===== src/rtl/vga_timing_pkg.sv =====
// rtl/vga_timing_pkg.sv - VGA 640x480 timing defaults and sync-receiver state encoding
package vga_timing_pkg;

  localparam int H_TOTAL_DEF      = 800;
  localparam int H_ACTIVE_DEF     = 640;
  localparam int H_SYNC_START_DEF = 656;
  localparam int V_TOTAL_DEF      = 525;
  localparam int V_ACTIVE_DEF     = 480;
  localparam int V_SYNC_START_DEF = 490;
  localparam int LOCK_LINES_DEF   = 4;

  // Samples without an hsync fall before the receiver abandons alignment.
  localparam int          PER_TIMEOUT = 1024;
  localparam logic [11:0] PER_MAX     = 12'hFFF;

  typedef enum logic [1:0] {
    ST_SEARCH  = 2'd0,
    ST_H_ALIGN = 2'd1,
    ST_V_ALIGN = 2'd2,
    ST_LOCKED  = 2'd3
  } vga_state_t;

  function automatic logic [9:0] wrap_inc(input logic [9:0] v, input int total);
    return (v == 10'(total - 1)) ? 10'd0 : v + 10'd1;
  endfunction

endpackage


===== src/rtl/vga_edge_det.sv =====
// rtl/vga_edge_det.sv - falling-edge detector on a sampled sync line, advanced only on i_ce
module vga_edge_det (
  input  logic clk,
  input  logic rst,
  input  logic i_ce,
  input  logic i_sig,
  output logic o_fall
);

  logic r_prev;

  always_ff @(posedge clk or posedge rst) begin
    if (rst) begin
      r_prev <= 1'b1;
    end else if (i_ce) begin
      r_prev <= i_sig;
    end
  end

  assign o_fall = i_ce && r_prev && !i_sig;

endmodule


===== src/rtl/vga_sync_rx.sv =====
// rtl/vga_sync_rx.sv - VGA sync receiver: locks hcnt/vcnt to incoming syncs and tags captured pixels
module vga_sync_rx
  import vga_timing_pkg::*;
#(
  parameter int H_TOTAL      = H_TOTAL_DEF,
  parameter int H_ACTIVE     = H_ACTIVE_DEF,
  parameter int H_SYNC_START = H_SYNC_START_DEF,
  parameter int V_TOTAL      = V_TOTAL_DEF,
  parameter int V_ACTIVE     = V_ACTIVE_DEF,
  parameter int V_SYNC_START = V_SYNC_START_DEF,
  parameter int LOCK_LINES   = LOCK_LINES_DEF
) (
  input  logic        clk,
  input  logic        rst,
  input  logic        pix_ce,
  input  logic        vga_hs,
  input  logic        vga_vs,
  input  logic [11:0] vga_i,
  output logic        pix_valid,
  output logic [9:0]  pix_x,
  output logic [9:0]  pix_y,
  output logic [11:0] pix_data,
  output logic        frame_start,
  output logic        locked,
  output logic        lock_lost,
  output logic [11:0] line_len
);

  logic        w_hs_fall, w_vs_fall;
  logic [9:0]  w_hpos, w_vpos;
  logic        w_hwrap, w_per_ok, w_vlen_ok, w_timeout, w_pix_valid;

  logic [9:0]  r_hcnt, r_vcnt;
  logic [11:0] r_per, r_lines, r_line_len;
  logic [7:0]  r_good;
  logic        r_vseen;
  vga_state_t  r_state;

  logic        r_pix_valid, r_frame_start, r_locked, r_lock_lost;
  logic [9:0]  r_pix_x, r_pix_y;
  logic [11:0] r_pix_data;

  vga_edge_det u_hs_det (
    .clk    (clk),
    .rst    (rst),
    .i_ce   (pix_ce),
    .i_sig  (vga_hs),
    .o_fall (w_hs_fall)
  );

  vga_edge_det u_vs_det (
    .clk    (clk),
    .rst    (rst),
    .i_ce   (pix_ce),
    .i_sig  (vga_vs),
    .o_fall (w_vs_fall)
  );

  // Position of the current sample: a sync fall pins it to the sync start.
  assign w_hpos      = w_hs_fall ? 10'(H_SYNC_START) : r_hcnt;
  assign w_vpos      = w_vs_fall ? 10'(V_SYNC_START) : r_vcnt;
  assign w_hwrap     = (w_hpos == 10'(H_TOTAL - 1));
  assign w_per_ok    = (r_per == 12'(H_TOTAL));
  assign w_vlen_ok   = (r_lines == 12'(V_TOTAL));
  assign w_timeout   = pix_ce && !w_hs_fall && (r_per == 12'(PER_TIMEOUT - 1));
  assign w_pix_valid = pix_ce && (r_state == ST_LOCKED) &&
                       (w_hpos < 10'(H_ACTIVE)) && (w_vpos < 10'(V_ACTIVE));

  always_ff @(posedge clk or posedge rst) begin
    if (rst) begin
      r_hcnt     <= '0;
      r_vcnt     <= '0;
      r_per      <= '0;
      r_line_len <= '0;
    end else if (pix_ce) begin
      r_hcnt <= wrap_inc(w_hpos, H_TOTAL);
      r_vcnt <= w_hwrap ? wrap_inc(w_vpos, V_TOTAL) : w_vpos;
      if (w_hs_fall) begin
        r_line_len <= r_per;
        r_per      <= 12'd1;
      end else begin
        if (r_per != PER_MAX) r_per <= r_per + 12'd1;
        if (w_timeout) r_line_len <= 12'(PER_TIMEOUT);
      end
    end
  end

  always_ff @(posedge clk or posedge rst) begin
    if (rst) begin
      r_state     <= ST_SEARCH;
      r_locked    <= 1'b0;
      r_lock_lost <= 1'b0;
      r_good      <= '0;
      r_lines     <= '0;
      r_vseen     <= 1'b0;
    end else if (pix_ce) begin
      if (w_hs_fall && r_lines != PER_MAX) r_lines <= r_lines + 12'd1;
      case (r_state)
        ST_SEARCH: begin
          if (w_hs_fall) begin
            r_state <= ST_H_ALIGN;
            r_good  <= '0;
          end
        end
        ST_H_ALIGN: begin
          if (w_timeout || (w_hs_fall && !w_per_ok)) begin
            r_state <= ST_SEARCH;
          end else if (w_hs_fall) begin
            if (r_good + 8'd1 == 8'(LOCK_LINES)) begin
              r_state <= ST_V_ALIGN;
              r_vseen <= 1'b0;
            end else begin
              r_good <= r_good + 8'd1;
            end
          end
        end
        ST_V_ALIGN: begin
          if (w_timeout || (w_hs_fall && !w_per_ok)) begin
            r_state <= ST_SEARCH;
          end else if (w_vs_fall) begin
            // Line count restarts at every vsync fall; a mismatched frame just re-aligns.
            r_vseen <= 1'b1;
            r_lines <= {11'd0, w_hs_fall};
            if (r_vseen && w_vlen_ok) begin
              r_state  <= ST_LOCKED;
              r_locked <= 1'b1;
            end
          end
        end
        ST_LOCKED: begin
          if (w_timeout || (w_hs_fall && !w_per_ok) || (w_vs_fall && !w_vlen_ok)) begin
            r_state     <= ST_SEARCH;
            r_locked    <= 1'b0;
            r_lock_lost <= 1'b1;
          end else if (w_vs_fall) begin
            r_lines <= {11'd0, w_hs_fall};
          end
        end
        default: begin
          r_state  <= ST_SEARCH;
          r_locked <= 1'b0;
        end
      endcase
    end
  end

  always_ff @(posedge clk or posedge rst) begin
    if (rst) begin
      r_pix_valid   <= 1'b0;
      r_frame_start <= 1'b0;
      r_pix_x       <= '0;
      r_pix_y       <= '0;
      r_pix_data    <= '0;
    end else begin
      r_pix_valid   <= w_pix_valid;
      r_frame_start <= w_pix_valid && (w_hpos == 10'd0) && (w_vpos == 10'd0);
      if (pix_ce) begin
        r_pix_x    <= w_hpos;
        r_pix_y    <= w_vpos;
        r_pix_data <= vga_i;
      end
    end
  end

  assign pix_valid   = r_pix_valid;
  assign pix_x       = r_pix_x;
  assign pix_y       = r_pix_y;
  assign pix_data    = r_pix_data;
  assign frame_start = r_frame_start;
  assign locked      = r_locked;
  assign lock_lost   = r_lock_lost;
  assign line_len    = r_line_len;

endmodule


===== config.mk =====
export PLATFORM = ihp-sg13g2
export DESIGN_NAME = vga_sync_rx
export DESIGN_NICKNAME = d
export VERILOG_FILES = /design/src/rtl/vga_timing_pkg.sv /design/src/rtl/vga_edge_det.sv /design/src/rtl/vga_sync_rx.sv
export SDC_FILE = /design/constraint.sdc
export NUM_CORES = 1
export LEC_CHECK = 0
export BUFFER_PORTS_ARGS = -buffer_cell sg13g2_buf_2
export CAP_MARGIN = 40
export CORE_ASPECT_RATIO = 0.5
export CORE_UTILIZATION = 58
export DETAILED_ROUTE_END_ITERATION = 10
export GPL_TIMING_DRIVEN = 0
export PLACE_DENSITY = 0.88
export SYNTH_ARGS = -nofsm -noshare
export SYNTH_HDL_FRONTEND = slang
export SYNTH_SLANG_ARGS = --single-unit

===== constraint.sdc =====
create_clock -name clk -period 2.3 [get_ports clk]
set_input_delay 0 -clock clk [delete_from_list [all_inputs] [get_ports clk]]
set_output_delay 0 -clock clk [all_outputs]
set_load 0.02 [all_outputs]

# Word-level counts from Yosys, hierarchy flattened
# Cells that the tools add are included.
[word_totals]
ff_bits = 105
inputBits = 17
output_inout_bits = 48
word_cells = 124
[op_classes]
addsub = 5
n_lt_le_gt_ge = 2
n_eq_ne = 24
mux = 39
n_reduce_logical = 37
[ops]
columns = ["op", "n"]
rows = [
  ["$mux W12", 8],
  ["$mux W10", 5],
  ["$eq A12 B10 Y1 const B", 3],
  ["$mux W8", 4],
  ["$add A12 B1 Y12 const B", 2],
  ["$ne A12 B12 Y1 const B", 2],
  ["$pmux W12 S2", 1],
  ["$add A10 B1 Y10 const B", 2],
  ["$eq A10 B10 Y1 const B", 2],
  ["$logic_not A10 Y1", 2],
  ["$mux W2", 8],
  ["$ne A2 B2 Y1 const B", 8],
  ["$pmux W8 S2", 1],
  ["$logic_and A1 B1 Y1", 15],
  ["$reduce_and A7 Y1", 2],
  ["$ne A3 B3 Y1 const B", 4],
  ["$reduce_and A6 Y1", 2],
  ["$lt A10 B10 Y1 const B", 1],
  ["$lt A10 B9 Y1 const B", 1],
  ["$reduce_bool A2 Y1", 5],
  ["$mux W1", 9],
  ["$add A8 B1 Y8 const B", 1],
  ["$eq A8 B3 Y1 const B", 1],
  ["$pmux W2 S4", 1],
  ["other kinds (9)", 17],
]

# Logic depth before layout (Yosys ltp)
# Gate-level depths: netlist of run 1.
[depth]
ltp_word = 9
depth_mapped = 9
mapped_depth_nobuf = 6

# Modules after synthesis
# Synthesis of run 1 repeated with hierarchy kept, for this count alone.
[hier_totals]
cells_unflattened = 573
hier_area_um2 = 9792.8
[by_module_without_submodules]
columns = ["module", "instances", "cells_per_inst", "area_each_um2", "seq_area_each_um2"]
rows = [
  ["vga_sync_rx", 1, 561, 9604.1, 5045.8],
  ["vga_edge_det", 2, 6, 94.3, 49.0],
]

# Least setup slack after synthesis of run 1
# No wires, ideal clock.
[synth_path]
path_type = "reg2reg"
start = "register r_hcnt[1]"
end = "register r_vcnt[6]"
setup_time_ps = 118
arrival_ps = 1124
required_time_ps = 2182
setup_slack_ps = 1058
stages_incl_launch_ff = 10
path_buffers = 3
path_cell_list = "dfrbpq_1 > buf_8 > and3_1 > buf_8 > nand3_1 > nor3_2 > buf_8 > nand4_1 > xor2_1 > nand2_1"
[synth_via]
elab_chain_cells = 3
[synth_lines]
columns = ["element", "line", "rtl"]
rows = [
  ["from (decl)", "vga_sync_rx.sv:33", "logic [9:0] r_hcnt, r_vcnt;"],
  ["from (signal assigned)", "vga_sync_rx.sv:76", "r_hcnt <= wrap_inc(w_hpos, H_TOTAL);"],
  ["$mux W10", "vga_sync_rx.sv:60", "assign w_hpos = w_hs_fall ? 10'(H_SYNC_START) : r_hcnt;"],
  ["$eq A10 B10 Y1", "vga_sync_rx.sv:62", "assign w_hwrap = (w_hpos == 10'(H_TOTAL - 1));"],
  ["$mux W10", "vga_sync_rx.sv:77", "r_vcnt <= w_hwrap ? wrap_inc(w_vpos, V_TOTAL) : w_vpos;"],
  ["to (signal assigned)", "vga_sync_rx.sv:77", ""],
  ["to (decl)", "vga_sync_rx.sv:33", ""],
]
# Every way passes these cells.
# A chain may end at the register's enable or synchronous reset.

# Worst setup path after layout of run 1
# Same ends and word-level chain as after synthesis.

==> impl_results.md, run 1 <==
- Status: finished with violations
- Failing checks: fanout limit
- Area fraction in compound gates after synthesis: 11.0%
- Tapcells: 0
- Via count: 4546
- Final WS setup: 0.620 ns
- CP Launch Point: r_hcnt[1]
- Critical-path cell list: buf_8 -> and3_1 -> buf_8 -> nand3_1 -> nor3_2 -> buf_8 -> buf_1 -> nand4_1 -> xor2_1 -> nand2_1
- Period utilization: 73.0%
- 1st-pass router iterations: 4
- Synth area leaders: dfrbpq_1 (54%), o21ai_1 (4.5%), nor2_1 (3.4%), nand3_1 (3.3%), nand2_1 (3.0%)
- Die X-Extent: 216 µm
- Warnings from Yosys: 1
- Min-delay src: pix_ce
- Worst Max-Slew Pin Slew: 0.327 ns
- CP Max Fanout: 8
- CP top delay family: simple AND/OR/NAND/NOR gates
- Synth Register Bits: 105
- DRC Markers: 0
- DRT iter0 DRCs: 281
- Max-capacitance violation count: 0
- Post_cts resized: 0
- Count leader, synth: dfrbpq_1
- CTS clk-pin slew, worst paths: 0.03 ns
- Synth top area share: 53.9%
- CTS sink count: 105
- CP Buf/Inv Count: 4
- Main synth FF type: dfrbpq_1
- Hold Crit Class: input pin to register
- Worst EP arrival: 1.85 ns
- CP endpoint kind: register
- Pins Over Slew Limit: 0
- First-pass GRT wire length: 30400 µm
- HPWL Detailed: 13700 µm
- Clock buffer depth: 2
- Synth area leader: dfrbpq_1
- Core area: 15700 µm²
- Fillers: 641
- WP data required: 2.47 ns
- Clk root buf: buf_8
- Crit path top cell by count: buf_8
- Critical R2R Launch: r_hcnt[1]
- Gr usage total: 9.50%
- Distinct cells, synth: 37
- Clock Skew: 0.00595 ns
- Mux share of post-synthesis cell area: 2.85%
- Clock Latency Late Sink: 0.30 ns
- Final setup fails: 0
- RSZ-0062 raised after global routing: no
- Sequential share of the synthesized area: 53.9%
- Worst VDD drop: 0.00462 V
- Crit Path Category: register to register
- Synthesized net count: 570
- Initial core utilization: 60.6%
- Row count: 23
- Synthesized area per cell: 17.3 µm²
- Vias in the first global route: 4535
- Pwr/cell area: 449 nW/µm²
- Initial antenna violation count: 0
- Max Fclk: 0.595 GHz
- Final nets: 706
- Flop pwr share: 55.5%
- Mapped Cells: 553
- Final Power: 5130 µW
- P&R area growth vs syn: 19.7%
- Period minus WS final: 1.68 ns
- Fin. Hold Viols: 0
- H-tree levels: 4
- Worst Hold Endpoint: r_per[0]
- WL/cell: 27.3 µm
- Num CTS Buffers: 17
- Sw Ratio: 19.9%
- Post-route ant nets: 0
- Routed WL: 19000 µm
- Ports: 65
- Clock power share: 30.9%
- Pre-CTS setup slack: 0.718 ns
- Xor/xnor share of the synthesized area: 3.04%
- Simple logic cell fraction of the synthesized area: 21.3%
- Internal: 4110 µW
- Leakage: 0.362 µW
- Rel. slew slack: 87.0%
- CP peak stage delay: 0.20 ns
- Switching pwr: 1020 µW
- Die ar.: 27200 µm²
- Die Span Y: 126 µm
- Antenna cells: 0
- Synth Cell Area: 9540 µm²
- Depth of the most critical reg-to-reg path: 10
- CTS tree: built
- Setup crit start kind: register
- Largest net degree at the start of global routing: 17
- Ratio of cells with drive above 1 in the final layout: 16.0%
- Comb power frac: 13.6%
- R2R Path End: r_vcnt[6]
- Main combinational cell family by area after synthesis: simple AND/OR/NAND/NOR gates
- Congestion Overflow GR: 0
- I/O Buffers: 63
- Hold path depth: 4
- Post-synth top cells: dfrbpq_1 (105), o21ai_1 (47), nor2_1 (45)
- Gp weighted congestion: 0.492
- Post-DR vias/cell: 6.55
- Worst path slowest cell: nor3_2
- FF-to-FF setup slack: 0.62 ns
- Max-fanout violation count: 1
==> sequential cells by signal, indices dropped and copies added (netlist names) <==
register and cells:
pix_x 10, u_hs_det.r_prev 1, r_lines 12, r_state 2
r_vcnt 10, r_per 12, r_good 8, lock_lost 1
pix_valid 1, pix_y 10, locked 1, r_hcnt 10
r_vseen 1, u_vs_det.r_prev 1, pix_data 12, frame_start 1
line_len 12
==> worst max-delay path by stage <==
stage                  end  depth (start not counted)
2_1_floorplan  frame_start                          1
6_report         r_vcnt[6]                         10
4_1_cts          r_vcnt[6]                         10
3_5_place_dp   pix_data[7]                          8
5_1_grt          r_vcnt[6]                         10
3_3_place_gp   pix_data[1]                          2
==> cell families (layout without fill, tap and decap cells) <==
logic type                Yosys count  count (layout)
AOI/OAI and AO/OA                 105             105
xor gates and xnor gates           20              20
buffers and inverters              87             228
DFF                               105             105
muxes                              15              15
and+or+nand+nor                   221             221
==> power groups by stage <==
stage | clock, µW | combinational, µW | sequential (µW)
6_report | 1580 | 700 | 2840
5_1_grt | 1660 | 768 | 2860
3_3_place_gp | 0 | 637 | 2870
2_1_floorplan | 0 | 417 | 2910
4_1_cts | 1600 | 701 | 2840
3_5_place_dp | 0 | 674 | 2860
==> final cells by class <==
| type | instances | area [µm²] | share of cell area [%] |
|---|---|---|---|
| Clock buffer | 17 | 749 | 6.56 |
| Inverter | 45 | 247 | 2.16 |
| Buffer | 42 | 503 | 4.40 |
| Timing Repair Buffer | 117 | 1090 | 9.55 |
| Sequential cell | 105 | 5140 | 45.1 |
| Clock inverter | 7 | 38.1 | 0.334 |
| Multi-Input combinational cell | 361 | 3650 | 31.9 |
==> metal layers <==
| metal | GRT usage [%] | routed length [µm] | vias to the layer above |
|---|---|---|---|
| Metal1 | - | - | 2269 |
| Metal2 | 24.8 | 9730 | 2074 |
| Metal3 | 14.5 | 8240 | 184 |
| Metal4 | 0.0668 | 879 | 19 |
| Metal5 | 0 | 96 | - |
==> metrics by stage <==
step / instance area [µm²] / util, % / hold slack (ns) / std cells / TNS [ns]
6_report: 11400 / 72.6 / 0.125 / 694 / 0
5_1_grt: 11400 / 72.6 / 0.128 / 694 / 0
3_3_place_gp: 10100 / 64.3 / 0.150 / 616 / -37.27
4_1_cts: 11400 / 72.6 / 0.113 / 694 / 0
2_1_floorplan: 9540 / - / 0.0766 / 553 / 0
3_5_place_dp: 10400 / 66.1 / 0.161 / 656 / 0
==> timing repair <==
action	in CTS	in global routing
endpoints found under the hold margin	14	0
setup buffers	0	0
endpoints found under the setup margin	0	0
hold buffers	14	0
==> layout by cell type, fill, tap and decap left out, types with 2 or more instances in the layout <==
cell | synthesis | final
a21o_1 | 12 | 12
a21oi_1 | 24 | 24
a221oi_1 | 3 | 3
a22oi_1 | 18 | 18
and2_1 | 12 | 12
and3_1 | 7 | 7
and4_1 | 6 | 6
buf_1 | 22 | 62
buf_16 | 0 | 16
buf_2 | 7 | 70
buf_4 | 3 | 3
buf_8 | 10 | 11
dfrbpq_1 | 105 | 105
dlygate4sd3_1 | 0 | 14
inv_1 | 44 | 51
mux2_1 | 15 | 15
nand2_1 | 39 | 39
nand2_2 | 2 | 2
nand2b_1 | 10 | 10
nand3_1 | 35 | 35
nand4_1 | 17 | 17
nor2_1 | 45 | 45
nor2_2 | 3 | 3
nor2b_1 | 6 | 6
nor3_1 | 15 | 15
nor4_1 | 11 | 11
o21ai_1 | 47 | 47
or2_1 | 2 | 2
or3_1 | 3 | 3
or4_1 | 3 | 3
xnor2_1 | 8 | 8
xor2_1 | 12 | 12
==> tightest hold or removal path: stages <==
cell and delay (ns):
buf_1 0.10, buf_2 0.11, nand2_1 0.11, nand2_1 0.06
No activity file was read; power rests on OpenSTA's default activity.
==> run 2: changes to the inputs <==
--- a/config.mk
+++ b/config.mk
@@ -5,6 +5,7 @@
 export SDC_FILE = /design/constraint.sdc
 export NUM_CORES = 1
 export LEC_CHECK = 0
+export ABC_AREA = 1
 export BUFFER_PORTS_ARGS = -buffer_cell sg13g2_buf_2
 export CAP_MARGIN = 40
 export CORE_ASPECT_RATIO = 0.5
==> constraint.sdc (replaced) <==
create_clock -name clk -period 1.6 [get_ports clk]
set_input_delay 0 -clock clk [delete_from_list [all_inputs] [get_ports clk]]
set_output_delay 0 -clock clk [all_outputs]
set_load 0.02 [all_outputs]
==> run 2 against run 1 <==
  * The run ends with fanout limit, setup timing unresolved
  * Synthesized cell count increased by 4.7%
  * Sequential power increased by 48%
  * Synthesized area fell by 3.8%
  * Flip-flop and latch count stayed put
  * Power increased by 46%
  * Clock power up 43%
  * Final cell count grew 7.8%
  * Clock-buffer cell count did not move
  * Sequential share of layout area is 0.069 points higher
  * Worst setup slack worse by 0.63 ns
  * First-iteration DRC count shrank 0.36%
  * Critical path type unchanged
==> impl_results.md, run 2 <==
- Setup crit start kind: register
- Max-capacitance violation count: 0 (unchanged)
- Finished Layout Cells: 748 (+7.8%)
- Switching pwr: 1560 µW (+53%)
- Die ar.: 26400 µm² (-3.0%)
- DRC Markers: 0 (unchanged)
- Max-fanout violation count: 1 (unchanged)
- Crit Path Category: register to register
- CP top delay family: simple AND/OR/NAND/NOR gates
- CTS tree: built
- Flop pwr share: 56.0% (+0.5 points)
- Clock Latency Late Sink: 0.30 ns (about the same)
- Post-synth top cells: dfrbpq_1 (105), nand2_1 (104), inv_1 (73)
- Worst VDD drop: 0.0119 V (+160%)
- Leakage: 0.338 µW (-6.5%)
- Comb power frac: 13.8% (+0.2 points)
- Synth Register Bits: 105 (unchanged)
- Period minus WS final: 1.61 ns (-0.0667 ns)
- Antenna cells: 0 (unchanged)
- Main synth FF type: dfrbpq_1
- H-tree levels: 4 (unchanged)
- Period utilization: 101% (+28 points)
- Final Power: 7490 µW (+46%)
- Synth Cell Area: 9170 µm² (-3.8%)
- I/O Buffers: 63 (unchanged)
- Worst path slowest cell: nor3_2
- P&R area growth vs syn: 24.4%
- Synthesized net count: 596 (+4.6%)
- Distinct cells, synth: 27 (-27%)
- Routed WL: 19700 µm (+3.9%)
- Num CTS Buffers: 17 (unchanged)
- TNS Setup: -0.0133 ns (-0.0133 ns)
- Hold Crit Class: input pin to register
- Sequential share of the synthesized area: 56.1% (+2.2 points)
- CP endpoint kind: register
- Largest net degree at the start of global routing: 17 (unchanged)
- Pwr/cell area: 656 nW/µm² (+46%)
- Row count: 23 (unchanged)
- Final nets: 760 (+7.6%)
- Mapped Cells: 579 (+4.7%)
- Clk root buf: buf_8
- Gp weighted congestion: 0.513 (+4.3%)
- Fin. Hold Viols: 0 (unchanged)
- Clock Skew: 0.00376 ns (-0.00219 ns)
- RSZ-0062 raised after global routing: yes
- Post-DR vias/cell: 6.34 (-3.2%)
- Warnings from Yosys: 1 (unchanged)
- Worst EP arrival: 1.79 ns (-0.06 ns)
- Die X-Extent: 213 µm (-1.6%)
- Initial antenna violation count: 0 (unchanged)
- CP Max Fanout: 6 (-2)
- Synthesized area per cell: 15.8 µm² (-8.2%)
- First-pass GRT wire length: 29600 µm (-2.8%)
- Synth area leader: dfrbpq_1
- CP Buf/Inv Count: 4 (unchanged)
- Status: finished with violations
- Failing checks: fanout limit, setup timing
- Commonest non-fill, non-tap cells in the layout: dfrbpq_1 (102), nand2_1 (96), inv_1 (75), buf_1 (75), buf_2 (68)
- Final setup fails: 1 (+1)
- Core area: 15400 µm² (-2.1%)
- Final WS setup: -0.0133 ns (-0.633 ns)
- Dpl cells: 678 (+3.4%)
- WL/cell: 26.3 µm (-3.6%)
- WP data required: 1.78 ns (-0.69 ns)
- Critical-path cell list: inv_2 -> nand3_1 -> buf_8 -> nand3_1 -> nor3_2 -> nand4_1 -> buf_4 -> nor3_2 -> buf_1 -> nand3_1 -> nand2_1 -> nand2_1 -> nand2_1
- HPWL Detailed: 13200 µm (-3.2%)
- Post-route ant nets: 0 (unchanged)
- Ports: 65 (unchanged)
- Commonest non-fill, non-tap cell in the layout: dfrbpq_1
- Initial core utilization: 59.6% (-1.1 points)
- Sw Ratio: 20.8% (+0.95 points)
- Rel. slew slack: 89.8% (+2.8 points)
- Max Fclk: 0.620 GHz (+4.1%)
- Clock power share: 30.2% (-0.7 points)
- Die Span Y: 124 µm (-1.4%)
- DRT iter0 DRCs: 280 (-0.36%)
- Count leader, synth: dfrbpq_1
- Via count: 4741 (+4.3%)
- 1st-pass router iterations: 4 (unchanged)
- Clock buffer depth: 2 (unchanged)
- CP peak stage delay: 0.22 ns (+0.02 ns)
- Synth area leaders: dfrbpq_1 (56%), nand2_1 (8.2%), nor2_1 (5.3%), inv_1 (4.3%), o21ai_1 (3.9%)
- Congestion Overflow GR: 0 (unchanged)
- CTS clk-pin slew, worst paths: 0.03 ns (about the same)
- Ratio of cells with drive above 1 in the final layout: 17.0% (+0.98 points)
- Worst Max-Slew Pin Slew: 0.257 ns (-0.0702 ns)
- Synth top area share: 56.1% (+2.2 points)
- Tapcells: 0 (unchanged)
- Gr usage total: 9.60% (+0.10 points)
- Pins Over Slew Limit: 0 (unchanged)
- Internal: 5930 µW (+44%)
- CTS sink count: 105 (unchanged)
- Vias in the first global route: 4531 (-0.088%)
[run 2: changes by cell type after synthesis, moves of 9 or more]
cell     delta
nor2_1     +22
a21o_1      -9
xor2_1      -9
inv_1      +29
a21oi_1    +10
nand2_1    +65
a22oi_1    -16
nor3_1     +12
[run 2: stage by stage]
stage                     hold WS [ns]  setup slack, ns  util (%)  instance area (µm²)
after floorplan                  0.128            0.220         -                 9180
after global placement           0.189          -0.0307      63.3                 9750
after detailed placement         0.192           -0.121      65.0                10000
after CTS                       0.0180          0.00215      72.0                11100
after global routing            0.0180          -0.0895      74.1                11400
final                           0.0176          -0.0133      74.1                11400
[run 2: logic make-up after synthesis]
kind of cell,after synthesis,synth area share [%]
muxes,15,2.97
xor gates and xnor gates,13,2.06
DFF,105,56.1
AOI/OAI and AO/OA,79,8.03
and+or+nand+nor,275,24.7
buffers and inverters,92,6.21
[run 2: repair_timing]
action / 4_1_cts / 5_1_grt
pin swaps: 4 / 16
endpoints found under the setup margin: 15 / 46
gates resized for setup: 5 / 29
hold endpoints to repair: 15 / 0
hold buffers: 15 / 0
setup buffers: 2 / 29
[run 2: worst paths after layout]
kind	cells past startpoint	to	start	slack [ns]
max	13	r_vcnt[9]	u_hs_det.r_prev	-0.01
min	6	r_vseen	pix_ce	0.02
max reg2reg	13	r_vcnt[9]	u_hs_det.r_prev	-0.01
min reg2reg	2	line_len[1]	line_len[1]	0.29
max in group asynchronous	7	pix_x[2]	rst	0.57
min in group asynchronous	4	r_vcnt[7]	rst	0.19
[run 2: worst min-delay path: cells and delay by family]
kind | cells | cell delay [ns]
and+or+nand+nor | 3 | 0.13
buffers and inverters | 2 | 0.10
AOI/OAI and AO/OA | 1 | 0.05
[run 2: cell type report]
| cell class | instances | area (µm²) |
|---|---|---|
| Sequential cell | 105 | 5150 |
| Inverter | 74 | 414 |
| Multi-Input combinational cell | 382 | 3560 |
| Buffer | 18 | 165 |
| Timing Repair Buffer | 145 | 1340 |
| Clock inverter | 7 | 38.1 |
| Fill cell | 618 | 3990 |
| Clock buffer | 17 | 749 |
[run 2: per-layer routing]
metal | part of all wire, % | routed length [µm] | track usage, %
Metal2 | 51 | 9960 | 24.4
Metal3 | 43 | 8400 | 15.0
Metal5 | 0.0051 | 1 | 0
Metal4 | 6.8 | 1330 | 0.0505
[run 2: power groups by stage]
stage                     Clock, µW  Combinational (µW)  Sequential, µW
after floorplan                   0                 538            4260
after global placement            0                 866            4210
after detailed placement          0                 935            4210
after CTS                      2280                 974            4190
after global routing           2390                1130            4230
final                          2260                1030            4200
